<file path="src/rtl/alu_pkg.sv">
// Shared types and opcode constants for the ALU core and its adder.
package alu_pkg;

  typedef logic [31:0] u32;
  typedef logic [2:0]  u3;
  typedef logic        u1;

  // Full opcodes. Bit 2 inverts B; bits 1:0 pick the AND, OR, adder or SLT path.
  localparam u3 ALU_AND  = 3'b000;
  localparam u3 ALU_OR   = 3'b001;
  localparam u3 ALU_ADD  = 3'b010;
  localparam u3 ALU_RSVD = 3'b011;
  localparam u3 ALU_RAND = 3'b100;
  localparam u3 ALU_ROR  = 3'b101;
  localparam u3 ALU_SUB  = 3'b110;
  localparam u3 ALU_SLT  = 3'b111;

  // Path selects taken from opcode bits 1:0.
  localparam logic [1:0] SEL_AND = 2'b00;
  localparam logic [1:0] SEL_OR  = 2'b01;
  localparam logic [1:0] SEL_ADD = 2'b10;
  localparam logic [1:0] SEL_SLT = 2'b11;

endpackage

</file>
<file path="src/rtl/alu_adder.sv">
// WIDTH-bit adder shared by ADD, SUB and SLT; reports carry-out and signed overflow.
module alu_adder
  import alu_pkg::*;
#(
  parameter int unsigned WIDTH = 32
) (
  input  logic [WIDTH-1:0] a,
  input  logic [WIDTH-1:0] b_inv,
  input  u1                cin,
  output logic [WIDTH-1:0] sum,
  output u1                cout,
  output u1                overflow
);

  // One extra bit catches the carry-out of the WIDTH-bit addition.
  always_comb begin
    {cout, sum} = {1'b0, a} + {1'b0, b_inv} + (WIDTH+1)'(cin);
  end

  // Signed overflow: both addends share a sign that the sum does not.
  always_comb begin
    overflow = (a[WIDTH-1] == b_inv[WIDTH-1]) && (sum[WIDTH-1] != a[WIDTH-1]);
  end

endmodule

</file>
<file path="src/rtl/alu_core.sv">
// Single-cycle ALU with a registered result and zero flag; synchronous active-low reset.
module alu_core
  import alu_pkg::*;
#(
  parameter int unsigned WIDTH = 32
) (
  input  logic             clk,
  input  logic             resetn,
  input  logic [WIDTH-1:0] A,
  input  logic [WIDTH-1:0] B,
  input  u3                ALUcont,
  output logic [WIDTH-1:0] result,
  output logic             zero
);

  logic [WIDTH-1:0] b_inv_c;
  logic [WIDTH-1:0] sum_c;
  u1                adder_cout_unused;
  u1                ovf_c;
  u1                slt_less_c;
  logic [WIDTH-1:0] result_d;
  logic [WIDTH-1:0] result_q;
  u1                zero_d;
  u1                zero_q;

  // Opcode bit 2 inverts B; together with cin=1 this turns the adder into A-B.
  always_comb begin
    b_inv_c = ALUcont[2] ? ~B : B;
  end

  alu_adder #(
    .WIDTH (WIDTH)
  ) u_adder (
    .a        (A),
    .b_inv    (b_inv_c),
    .cin      (ALUcont[2]),
    .sum      (sum_c),
    .cout     (adder_cout_unused),
    .overflow (ovf_c)
  );

  // Signed less-than stays correct when A-B overflows.
  always_comb begin
    slt_less_c = sum_c[WIDTH-1] ^ ovf_c;
  end

  // Result mux; opcode 011 (adder-free SLT slot without inversion) yields zero.
  always_comb begin
    result_d = '0;
    case (ALUcont[1:0])
      SEL_AND: result_d = A & b_inv_c;
      SEL_OR:  result_d = A | b_inv_c;
      SEL_ADD: result_d = sum_c;
      SEL_SLT: result_d = ALUcont[2] ? WIDTH'(slt_less_c) : '0;
      default: result_d = '0;
    endcase
    zero_d = (result_d == '0);
  end

  // Output register; reset forces result=0 and zero=1, discarding the sampled op.
  always_ff @(posedge clk) begin
    if (!resetn) begin
      result_q <= '0;
      zero_q   <= 1'b1;
    end else begin
      result_q <= result_d;
      zero_q   <= zero_d;
    end
  end

  assign result = result_q;
  assign zero   = zero_q;

endmodule

</file>
<file path="config.mk">
export PLATFORM = asap7
export DESIGN_NAME = alu_core
export DESIGN_NICKNAME = d
export VERILOG_FILES = /design/src/rtl/alu_pkg.sv /design/src/rtl/alu_adder.sv /design/src/rtl/alu_core.sv
export SDC_FILE = /design/constraint.sdc
export NUM_CORES = 1
export LEC_CHECK = 0
export BUFFER_PORTS_ARGS = -buffer_cell BUFx3_ASAP7_75t_R
export CORE_MARGIN = 1.5
export CORE_UTILIZATION = 60
export CORNER = BC
export CTS_BUF_LIST = BUFx16f_ASAP7_75t_R
export DETAILED_ROUTE_END_ITERATION = 10
export PLACE_DENSITY = 0.84
export SKIP_CTS_REPAIR_TIMING = 1
export SYNTH_ARGS = -nofsm -noshare
export SYNTH_HDL_FRONTEND = slang
export SYNTH_SLANG_ARGS = --single-unit
</file>
<file path="constraint.sdc">
# times in ps, capacitances in fF
create_clock -name clk -period 573 [get_ports clk]
set_input_delay 57.3 -clock clk [delete_from_list [all_inputs] [get_ports clk]]
set_output_delay 57.3 -clock clk [all_outputs]
set_load 1 [all_outputs]
</file>
# Yosys cells after proc, flatten, opt, wreduce, memory -nomap -nowiden
# Index checks and enable logic that the tools add are counted.
[totals]
ff_bits = 33
in_bits = 69
word_cells = 19
[op_classes]
n_addsub = 2
n_eq_ne = 5
n_mux = 3
bitwise_logic = 4
n_reduce_logical = 3
[op_table]
columns = ["operator", "n"]
rows = [
  ["case mux 32 bit (4 select lines)", 1],
  ["adder 32 x 1 -> 32 bit", 1],
  ["adder 32 bit", 1],
  ["bitwise AND 32 bit", 1],
  ["logical NOT 32 bit", 1],
  ["2-to-1 mux 32 bit", 1],
  ["inverter 32 bit", 1],
  ["bitwise OR 32 bit", 1],
  ["equality test 2 bit, second input constant", 2],
  ["equality test 2 x 1 -> 1 bit, second input constant", 1],
  ["logical NOT 2 bit", 1],
  ["equality test 1 bit", 1],
  ["logical AND 1 bit", 1],
  ["2-to-1 mux 1 bit", 1],
  ["inequality test 1 bit", 1],
  ["bitwise XOR 1 bit", 1],
]

# Depth between registers and ports, before layout
# Gate-level depths: netlist of run 1.
[depth]
depth_word = 10
ltp_mapped = 19
mapped_depth_nobuf = 14

# Cells and area by module
# Synthesis of run 1 repeated with hierarchy kept, for this count alone.
[hier_totals]
cells_unflattened = 501
hier_area_um2 = 62.300
[modules_own_cells]
columns = ["module", "n_inst", "cells_each", "area_per_inst_um2"]
rows = [
  ["alu_adder", 1, 271, 31.172],
  ["alu_core", 1, 230, 31.128],
]

# Worst setup path after synthesis of run 1
# OpenSTA, ideal clock, no wires.
[synth_path]
kind = "in2reg"
from = "in ALUcont[2]"
to = "reg zero_q, in the netlist zero"
setup_time_ps = 15.2
arrival_time_ps = 499.0
required_ps = 557.8
path_slack_ps = 58.9
path_stages = 19
path_buffers = 6
cell_sequence = "BUFx12f > BUFx3 > BUFx2 > BUFx3 > BUFx2 > BUFx2 > AOI21x1 > FAx1 > OR2x2 > MAJx2 > NAND3x1 > AOI211x1 > OR2x2 > XNOR2x2 > OA221x2 > AND5x1 > AND5x1 > AND5x1 > AO31x2"
[synth_via]
elab_chain_cells = 9
word_cells_on_any_way = 12
cone_classes = "2 x add/sub; 2 x eq/ne; 3 x mux; 3 x bitwise; 2 x reduce/logical"
[synth_lines]
columns = ["element", "line", "rtl"]
rows = [
  ["start: declaration", "alu_core.sv:11", "input u3 ALUcont,"],
  ["2-to-1 mux 32 bit", "alu_core.sv:28", "b_inv_c = ALUcont[2] ? ~B : B;"],
  ["adder 32 bit", "alu_adder.sv:17", "{cout, sum} = {1'b0, a} + {1'b0, b_inv} + (WIDTH+1)'(cin);"],
  ["adder 32 x 1 -> 32 bit", "alu_adder.sv:17", ""],
  ["inequality test 1 bit", "alu_adder.sv:22", "overflow = (a[WIDTH-1] == b_inv[WIDTH-1]) && (sum[WIDTH-1] != a[WIDTH-1]);"],
  ["logical AND 1 bit", "alu_adder.sv:22", ""],
  ["bitwise XOR 1 bit", "alu_core.sv:44", "slt_less_c = sum_c[WIDTH-1] ^ ovf_c;"],
  ["2-to-1 mux 1 bit", "alu_core.sv:54", "SEL_SLT: result_d = ALUcont[2] ? WIDTH'(slt_less_c) : '0;"],
  ["case mux 32 bit (4 select lines) (*)", "alu_core.sv:50", "case (ALUcont[1:0])"],
  ["logical NOT 32 bit (*)", "alu_core.sv:57", "zero_d = (result_d == '0);"],
  ["end signal: assignment", "alu_core.sv:67", "zero_q <= zero_d;"],
  ["end: declaration", "alu_core.sv:24", "u1 zero_q;"],
]
# Every way passes the cells marked *; elsewhere a longest branch is shown, timed or not.
# A chain may end at the register's enable or synchronous reset.

# Worst setup path in the final report of run 1
# Same ends and word-level chain as after synthesis.

==> summary.md, run 1 <==
| Metric | Value |
|---|---|
| I/O Pins | `around 100` |
| Pre-CTS setup slack | `95.1 ps` |
| Crit-path max FO | `62` |
| Final hold violation count | `0` |
| Leakage | `76.7 nW` |
| Post-layout minimum cycle time | `452 ps` |
| Total die area | `264 µm²` |
| Startpoint types | `input pin` |
| Run status | `complete, no violations` |
| Psw | `0.210 mW` |
| Share of layout cells above drive strength 1 | `40.8%` |
| Final setup vio count | `0` |
| Fmax | `2210 MHz` |
| Clk Tree Root Cell | `BUFx16f` |
| Worst Path Required | `592 ps` |
| Nets@finish | `~1.1k` |
| Slowest cell delay on critical path | `48 ps` |
| TritonCTS clock tree | `done` |
| Peak supply drop | `about 0.0018 V` |
| Dpl hpwl | `1.82 mm` |
| Post-route ant nets | `0` |
| Area Growth Syn to Fin | `7.68%` |
| Initial DRC count | `320` |
| Ys Warns | `1` |
| Yosys top cell area share | `9.13%` |
| Worst path arrival time | `about 470 ps` |
| Max_slew headroom | `between 50 and 60%` |
| GRT overflow | `0` |
| Worst Path Class, Setup | `in2reg` |
| Die Span Y | `16.3 µm` |
| Slew @ Worst Pin | `between 150 and 200 ps` |
| Wire per inst | `about 2.1 µm` |
| Total Wirelength | `2.23 mm` |
| RSZ-0062 raised after global routing | `false` |
| Initial Util | `61.4%` |
| Sw Ratio | `36.7%` |
| Global-route wire length before repair | `approximately 3.5 mm` |
| Synth area leader | `DFFHQNx1` |
| N_diodes | `0` |
| GRT Util Overall | `9.85%` |
| Vias | `8529` |
| Placement row count | `48` |
| Remaining DRCs | `0` |
| Netlist cell types | `45` |
| Max-Cap Viols | `0` |
| Setup TNS | `0 ps` |
| Detailed Routing Iterations Pass 1 | `4` |
| Clk sinks | `33` |
| Worst path slowest cell | `XOR2x2` |
| Placer Congestion | `0.576` |
| Buffer depth of the longest clock path | `2` |
| Top FF cell, synth | `DFFHQNx1` |
| Crit end category | `register` |
| Logic pwr share | `58.9%` |
| Sequential Power Share | `17.6%` |
| Internal | `0.363 mW` |
| Register area share after synthesis | `9.13%` |
| Port bufs | `101` |
| Post-synthesis cell count | `~950` |
| CORE AREA | `around 170 µm²` |
| Final WS setup | `~120 ps` |
| Die W | `~16 µm` |
| Crit path cell chain | `BUFx3 > BUFx6f > XOR2x2 > XOR2x2 > OA211x2 > AND2x2 > OA31x2 > AO211x2 > OA21x2 > AND3x1 > AND2x2 > AND5x1 > AND5x1 > AO31x2` |
| Mapped cell area | `105 µm²` |
| Final period util | `78.9%` |
| Post-synth net total | `about 1k` |
| Clk network pwr share | `23.5%` |
| Detailed-route vias per instance | `7.88` |
| Synth Register Bits | `33` |
| Slew Limit Fails | `0` |
| Count leader, synth | `INVx1` |
| Top cells by count, synth | `INVx1, AND2x2, BUFx2` |
| Level count of the clock H-tree | `2` |
| Vias in the first global route | `7416` |
| CTS buffer count | `5` |
| Average size of a mapped cell | `~0.11 µm²` |
| Asr flop ratio synth | `0%` |
| Power density over the cells | `just over 5000 nW/µm²` |
| Ranking of synthesized cells by area | `DFFHQNx1, XOR2x2, AND2x2` |
| Clock transition at the registers of the reported paths | `around 8.1 ps` |
| Final core occ | `66.2%` |
| Largest net degree at the start of global routing | `63` |
| Worst hold-check path type | `in2reg` |
==> final timing paths <==
kind / from / end / slack, ps / cells after the start
worst min-delay path: resetn / result[11] / 50 / 2
worst max-delay path: ALUcont[2] / zero / 121 / 14
==> critical path: cells and delay by family <==
family                 cells  cell delay (ps)
AND/OR/NAND/NOR            5              117
AO/OA/AOI/OAI              5              102
XOR/XNOR                   2               78
buffers and inverters      2               68
==> cells in the final DEF (no fill, tap or decap), drive strengths merged, types with 17 or more instances in the layout <==
| cell | Yosys | layout |
|---|---|---|
| XOR2 | 57 | 57 |
| AO221 | 43 | 43 |
| AND3 | 37 | 37 |
| NAND2 | 55 | 55 |
| NOR2 | 37 | 37 |
| OAI21 | 17 | 17 |
| OR4 | 19 | 19 |
| OA21 | 21 | 21 |
| OR3 | 50 | 50 |
| BUF | 80 | 112 |
| INV | 112 | 114 |
| AND2 | 82 | 82 |
| AO21 | 74 | 74 |
| DFFHQN | 33 | 33 |
| MAJ | 41 | 41 |
| XNOR2 | 45 | 45 |
==> power groups by stage <==
stage	Clock [mW]	Combinational, mW	Sequential (mW)
detailed placement	0	0.336	0.103
CTS	0.135	0.337	0.101
global route	0.139	0.351	0.101
global placement	0	0.334	0.103
finish	0.135	0.338	0.101
floorplan	0	0.289	0.103
==> final cells by class <==
class                   instances  area (µm²)
clock buffers                   6        1.92
repair buffers                106        9.33
fillers                       975        58.0
flip-flops and latches         33        9.62
inverters                     112        4.91
well taps                      96        2.80
multi-input cells             727        84.7
clock inverters                 2       0.117
==> state kept, by name (all words and copies together) (netlist names) <==
register,cells
result,32
zero,1
==> routing by layer <==
metal	part of all wire [%]	wire length (µm)	GRT usage, %	vias up
M1	-	-	-	3408
M2	38	855	24.7	4538
M3	46	1030	19.1	532
M4	13	288	1.82	51
M5	2.8	62	1.98	0
M6	0	0	0	0
M7	0	0	0	-
==> kinds of logic after synthesis <==
logic type                 Yosys count  share of synthesized area [%]
and+or+nand+nor                    334                           29.8
xor gates and xnor gates           102                           15.6
DFF                                 33                           9.13
AOI/OAI and AO/OA                  249                           29.7
buffers and inverters              192                           10.4
adders and majority gates           42                           5.30
==> metrics by stage <==
step	cells	total power, mW	hold WS [ps]	instance area (µm²)
6_report	1082	0.574	50.0	113
5_1_grt	1082	0.591	50.3	113
4_1_cts	1082	0.573	49.3	113
3_5_place_dp	1074	0.439	83.2	111
3_3_place_gp	1074	0.436	82.8	111
2_1_floorplan	952	0.392	60.2	105
Power figures use the tool's default switching activity.
==> run 2: changes to the inputs <==
ABC_AREA = 1   (was not set)
CORE_UTILIZATION = 59   (was 60)
PLACE_DENSITY = 0.85   (was 0.84)
clock period = 470 ps   (was 573 ps; I/O delays follow)
==> run 2 against run 1 <==
  * Sequential share of layout area rose by 1.9 points
  * First-iteration DRC count shrank 83%
  * Sequential power up 22%
  * Die area down 17%
  * Largest power group unchanged
  * Synthesized cell count is 20% lower
  * Via count is 29% lower
  * Critical path depth rose by 2
  * Combinational power is 16% higher
  * Critical endpoint unchanged
==> summary.md, run 2 <==
| Metric | Value |
|---|---|
| Run status | `complete, no violations` |
| Setup TNS | `0 ps (unchanged)` |
| Post-synthesis simple-gate area fraction | `36.3% (+6.5 points)` |
| Largest net degree at the start of global routing | `32 (-49%)` |
| Nets@finish | `928 (-12%)` |
| Placer Congestion | `0.581 (+0.80%)` |
| Crit-path most repeated cell | `OAI21x1` |
| Die Span Y | `14.8 µm (-9.2%)` |
| Pre-CTS setup slack | `102 ps (+6.76 ps)` |
| WL M3 | `734 µm (-28%)` |
| Worst hold start | `resetn` |
| Share of layout cells above drive strength 1 | `31.9% (-8.9 points)` |
| Worst hold-check path type | `in2reg` |
| Clk network pwr share | `21.7% (-1.8 points)` |
| Vias in the first global route | `5656 (-24%)` |
| Wire per inst | `1.72 µm (-16%)` |
| Detailed-route vias per instance | `6.40 (-19%)` |
| Fmax | `~3000 MHz` |
| Global-route wire length before repair | `2.61 mm (-26%)` |
| Xor/xnor cell area share of the yosys netlist | `13.0% (-2.6 points)` |
| Slowest cell delay on critical path | `41 ps (-6 ps)` |
| Final hold violation count | `0 (unchanged)` |
| Most frequent cells in the layout | `INVx1, NAND2x1, NOR2x1, BUFx3, AOI21x1` |
| GRT overflow | `0 (unchanged)` |
| Register area share after synthesis | `11.8% (+2.7 points)` |
| Buffer depth of the longest clock path | `2 (unchanged)` |
| Final WS setup | `135 ps (+14.3 ps)` |
| Largest register FFs | `32 (unchanged)` |
| Worst Path Required | `495 ps (-97 ps)` |
| Yosys top cell area share | `11.8% (+2.7 points)` |
| Level count of the clock H-tree | `2 (unchanged)` |
| DRT M2 WL | `613 µm (-28%)` |
| Sequential Power Share | `18.7% (+1.1 points)` |
| Hold Crit Depth | `2 (unchanged)` |
| Slew Limit Fails | `0 (unchanged)` |
| Startpoint types | `input pin` |
| Average size of a mapped cell | `0.107 µm² (-3.1%)` |
| Power density over the cells | `7070 nW/µm² (+40%)` |
| Psw | `0.281 mW (+33%)` |
| I/O Pins | `102 (unchanged)` |
| Internal | `0.377 mW (+3.9%)` |
| CORE AREA | `136 µm² (-21%)` |
| Logic pwr share | `59.6% (+0.7 points)` |
| CTS buffer count | `5 (unchanged)` |
| Worst Path Class, Setup | `in2reg` |
| Fillers | `771 (-21%)` |
| Commonest non-fill, non-tap cell in the layout | `INVx1` |
| RSZ-0062 raised after global routing | `false` |
| Sink of the worst hold path | `zero` |
| Remaining DRCs | `0 (unchanged)` |
| Crit-path max FO | `31 (-50%)` |
| Slew @ Worst Pin | `150 ps (-4.98 ps)` |
| Mapped cell area | `81.6 µm² (-23%)` |
| TritonCTS clock tree | `done` |
| Area Growth Syn to Fin | `14.0%` |
| Leakage | `59.5 nW (-22%)` |
| Peak supply drop | `0.00278 V (+51%)` |
| Crit path max-delay family | `simple AND/OR/NAND/NOR gates` |
| Asr flop ratio synth | `0% (unchanged)` |
| Synth Register Bits | `33 (unchanged)` |
| Port bufs | `101 (unchanged)` |
| Post-layout minimum cycle time | `between 300 and 400 ps` |
| Total die area | `218 µm² (-17%)` |
| Netlist cell types | `36 (-20%)` |
| Max-Cap Viols | `0 (unchanged)` |
| GRT Util Overall | `9.27% (-0.59 points)` |
| CP bufs+invs | `2 (unchanged)` |
| Worst path arrival time | `360 ps (-111 ps)` |
| Clock transition at the registers of the reported paths | `8 ps (about the same)` |
| Adder-cell share of the synthesized area | `0.572% (-4.7 points)` |
| Post-route ant nets | `0 (unchanged)` |
| Final setup vio count | `0 (unchanged)` |
| Ranking of synthesized cells by area | `DFFHQNx1, NAND2x1, NOR2x1` |
| Sw Ratio | `42.6% (+6.0 points)` |
| Die W | `14.8 µm (-9.2%)` |
| Compound-Gate Fraction of Synth Area | `27.9% (-1.8 points)` |
| Post-synth net total | `831 (-19%)` |
| Final period util | `71.2%` |
| Placement row count | `43 (-10%)` |
| Top cells by count, synth | `INVx1, NAND2x1, NOR2x1` |
| Crit path cell chain | `BUFx3 > BUFx3 > XOR2x1 > NAND2x2 > NAND2x2 > NOR2x2 > NAND3x1 > NAND2x1 > AOI21x1 > NOR2x1 > OAI21x1 > NAND2x1 > OAI21x1 > NOR2x1 > NAND3x1 > OAI21x1` |
| Total Wirelength | `1.63 mm (-27%)` |
| Clk sinks | `33 (unchanged)` |
| Initial DRC count | `53 (-83%)` |
| Crit end category | `register` |
| Detailed Routing Iterations Pass 1 | `4 (unchanged)` |
| Post-synthesis cell count | `761 (-20%)` |
| Top FF cell, synth | `DFFHQNx1` |
| Initial Util | `60.0% (-1.5 points)` |
| Max_slew headroom | `53.1% (+1.6 points)` |
| Dpl hpwl | `1.46 mm (-20%)` |
| N_diodes | `0 (unchanged)` |
| Total power | `0.658 mW (+15%)` |
| Ys Warns | `1 (unchanged)` |
| Vias | `6044 (-29%)` |
| Largest family of logic cells by synthesized area | `simple AND/OR/NAND/NOR gates` |
| Clk Tree Root Cell | `BUFx16f` |
| Count leader, synth | `INVx1` |
| Synth area leader | `DFFHQNx1` |
| M4 WL post-DR | `222 µm (-23%)` |
| Worst path slowest cell | `BUFx3` |
[run 2: cell types whose count changed in the layout (fill, tap and decap cells not counted), sizes merged, moves of 18 or more]
cell / before / now
OR3: 50 / 0
XNOR2: 45 / 19
INV: 114 / 148
AND3: 37 / 2
OR4: 19 / 1
AO221: 43 / 0
OAI21: 17 / 67
AOI21: 11 / 68
NAND2: 55 / 124
MAJ: 41 / 2
AO21: 74 / 20
NOR2: 37 / 123
AND2: 82 / 32
[run 2: cell families after synthesis]
| kind of cell | after synthesis |
|---|---|
| AO/OA/AOI/OAI | 197 |
| buffers and inverters | 160 |
| XOR/XNOR | 65 |
| adder cells (fa/ha/maj) | 3 |
| AND/OR/NAND/NOR | 303 |
| flip-flops | 33 |
[run 2: stage by stage]
step	cell area (µm²)	util [%]	instances	hold slack, ps
after floorplan	81.6	-	761	49.2
after detailed placement	91.3	67.1	937	62.0
after CTS	93.1	68.4	945	28.3
after global placement	91.3	67.1	937	61.3
after global routing	93.1	68.4	945	29.6
final	93.1	68.4	945	29.7
[run 2: worst max-delay path by stage]
stage | from | cells after the start | endpoint | slack (ps)
after global routing | ALUcont[2] | 17 | zero | 124
final | ALUcont[2] | 16 | zero | 135
after floorplan | ALUcont[2] | 19 | zero | 151
after detailed placement | ALUcont[2] | 16 | zero | 102
after CTS | ALUcont[2] | 16 | zero | 139
after global placement | ALUcont[2] | 15 | zero | 105
[run 2: area by class of cell]
class / count / area, µm² / area share (%)
flip-flops and latches: 33 / 9.62 / 10.3
inverters: 145 / 6.46 / 6.94
clock buffers: 5 / 1.60 / 1.72
clock inverters: 3 / 0.160 / 0.172
multi-input cells: 568 / 63.5 / 68.2
well taps: 86 / 2.51 / 2.69
repair buffers: 105 / 9.24 / 9.93
[run 2: layer usage]
metal  vias to the layer above  global-route usage [%]  part of all wire, %
M7                           -                       0                    0
M6                           0                       0                    0
M5                           0                    2.18                  3.6
M4                          58                    2.15                   14
M3                         360                    17.7                   45
M2                        3087                    23.0                   38
M1                        2539                       -                    -
[run 2: power by group through the flow]
| stage | logic (mW) | clock network, mW | registers [mW] |
|---|---|---|---|
| final | 0.392 | 0.143 | 0.123 |
| after floorplan | 0.328 | 0 | 0.125 |
| after global placement | 0.389 | 0 | 0.125 |
| after global routing | 0.410 | 0.148 | 0.123 |
| after CTS | 0.393 | 0.144 | 0.123 |
| after detailed placement | 0.392 | 0 | 0.125 |
==> run 3: changes to the inputs <==
clock period = 330 ps   (was 470 ps; I/O delays follow)
==> run 3 against run 2 <==
  * First-iteration DRC count decreased by 1.9%
  * Clock power increased by 42%
  * Non-clock buffer count increased by 5
==> summary.md, run 3 (same netlist as run 2, synthesis figures left out) <==
| Metric | Value |
|---|---|
| Remaining DRCs | `0 (unchanged)` |
| Share of layout cells above drive strength 1 | `32.4% (+0.51 points)` |
| FF+latch area | `9.62 µm² (unchanged)` |
| RSZ-0062 raised after global routing | `false` |
| Final WS setup | `51.4 ps (-83.9 ps)` |
| Max-Cap Viols | `0 (unchanged)` |
| Crit-path max FO | `14 (-55%)` |
| Worst path arrival time | `303 ps (-56 ps)` |
| Post-route ant nets | `0 (unchanged)` |
| Worst hold-check path type | `in2reg` |
| Die Span Y | `14.8 µm (unchanged)` |
| CORE AREA | `136 µm² (unchanged)` |
| Pre-CTS setup slack | `20.5 ps (-81.3 ps)` |
| Crit path max-delay family | `simple AND/OR/NAND/NOR gates` |
| Total Wirelength | `1.63 mm (-0.12%)` |
| Fmax | `3590 MHz` |
| Finished Cell Area | `93.6 µm² (+0.55%)` |
| Worst path slowest cell | `XOR2x2` |
| Clk Tree Root Cell | `BUFx16f` |
| Die W | `14.8 µm (unchanged)` |
| I/O Pins | `102 (unchanged)` |
| Most frequent cells in the layout | `INVx1, BUFx3, NAND2x1, NOR2x1, AOI21x1` |
| Crit end category | `register` |
| Initial Util | `60.0% (unchanged)` |
| CTS buffer count | `5 (unchanged)` |
| Largest register FFs | `32 (unchanged)` |
| Setup TNS | `0 ps (unchanged)` |
| Slew @ Worst Pin | `148 ps (-2.14 ps)` |
| Crit path cell chain | `BUFx3 > BUFx6f > XOR2x2 > NOR2x1 > INVx1 > NAND2x2 > NOR2x2 > NAND2x2 > NOR2x1 > AND2x2 > NAND2x1 > NAND2x1 > XOR2x1 > OAI21x1 > NOR2x1 > NAND3x1 > OAI21x1` |
| DRT M2 WL | `604 µm (-1.5%)` |
| Power density over the cells | `10000 nW/µm² (+42%)` |
| Vias | `6106 (+1.0%)` |
| Post-layout minimum cycle time | `279 ps` |
| Max Used Layer | `M5` |
| Vias in the first global route | `5728 (+1.3%)` |
| Max_slew headroom | `53.7% (+0.67 points)` |
| Detailed-route vias per instance | `6.43 (+0.49%)` |
| Placed cell areas | `91.8 µm² (+0.54%)` |
| Area of the multi-input gates | `63.5 µm² (unchanged)` |
| Buffer depth of the longest clock path | `2 (unchanged)` |
| Peak supply drop | `0.00450 V (+62%)` |
| WL M3 | `722 µm (-1.6%)` |
| Total die area | `218 µm² (unchanged)` |
| Slew Limit Fails | `0 (unchanged)` |
| Clk sinks | `33 (unchanged)` |
| Final period util | `between 80% and 90%` |
| Dpl hpwl | `1.48 mm (+1.2%)` |
| Level count of the clock H-tree | `2 (unchanged)` |
| TritonCTS clock tree | `done` |
| GRT overflow | `0 (unchanged)` |
| Final setup vio count | `0 (unchanged)` |
| Largest net degree at the start of global routing | `21 (-34%)` |
| Final hold violation count | `0 (unchanged)` |
| M4 WL post-DR | `229 µm (+3.2%)` |
| Commonest non-fill, non-tap cell in the layout | `INVx1` |
| Port bufs | `101 (unchanged)` |
| Clock transition at the registers of the reported paths | `7 ps (about the same)` |
| Placement row count | `43 (unchanged)` |
| CP bufs+invs | `3 (+1)` |
| Startpoint types | `input pin` |
| Worst Path Required | `355 ps (-140 ps)` |
| Area Growth Syn to Fin | `14.7%` |
| Initial DRC count | `52 (-1.9%)` |
| N_diodes | `0 (unchanged)` |
| Leakage | `59.9 nW (+0.69%)` |
| Nets@finish | `933 (+0.54%)` |
| Global-route wire length before repair | `2.59 mm (-1.0%)` |
| Worst Path Class, Setup | `in2reg` |
| Slowest cell delay on critical path | `29 ps (-12 ps)` |
| Crit-path most repeated cell | `NOR2x1` |
| Final core occ | `68.8% (+0.38 points)` |
| Run status | `complete, no violations` |
| Placer Congestion | `0.579 (-0.24%)` |
| GRT Util Overall | `9.17% (-0.10 points)` |
| Fillers | `762 (-1.2%)` |
| Wire per inst | `1.71 µm (-0.65%)` |
| Detailed Routing Iterations Pass 1 | `4 (unchanged)` |
## run 3: cell count changes in the layout (fill, tap and decap cells not counted), sizes merged
cell | before | now
BUF | 110 | 115
## run 3: metal layers
metal	global-route usage [%]	vias up
M6	0	0
M1	-	2547
M2	22.5	3121
M4	2.02	62
M5	2.52	0
M7	0	-
M3	17.5	376
## run 3: final timing paths
check	from	to	slack, ps	cells past startpoint
max	ALUcont[2]	zero	51	17
min	resetn	zero	15	2
## run 3: metrics by stage
stage	hold WS, ps	std cells	power (mW)
2_1_floorplan	35.2	761	0.645
3_3_place_gp	47.8	942	0.734
3_5_place_dp	47.9	942	0.737
4_1_cts	14.2	950	0.941
5_1_grt	16.7	950	0.969
6_report	15.3	950	0.938
## run 3: power by group
part | leakage (nW) | switching (mW) | internal, mW | total, mW
clock | 1.73 | 0.0630 | 0.140 | 0.203
combinational | 52.9 | 0.332 | 0.228 | 0.560
sequential | 5.31 | 0.00377 | 0.171 | 0.175
## run 3: layout make-up
class                           instances  area share [%]
Multi-Input combinational cell        568            67.8
Timing Repair Buffer                  110            10.4
Sequential cell                        33            10.3
Inverter                              145            6.90
Tap cell                               86            2.68
Clock buffer                            5            1.71
Clock inverter                          3           0.187
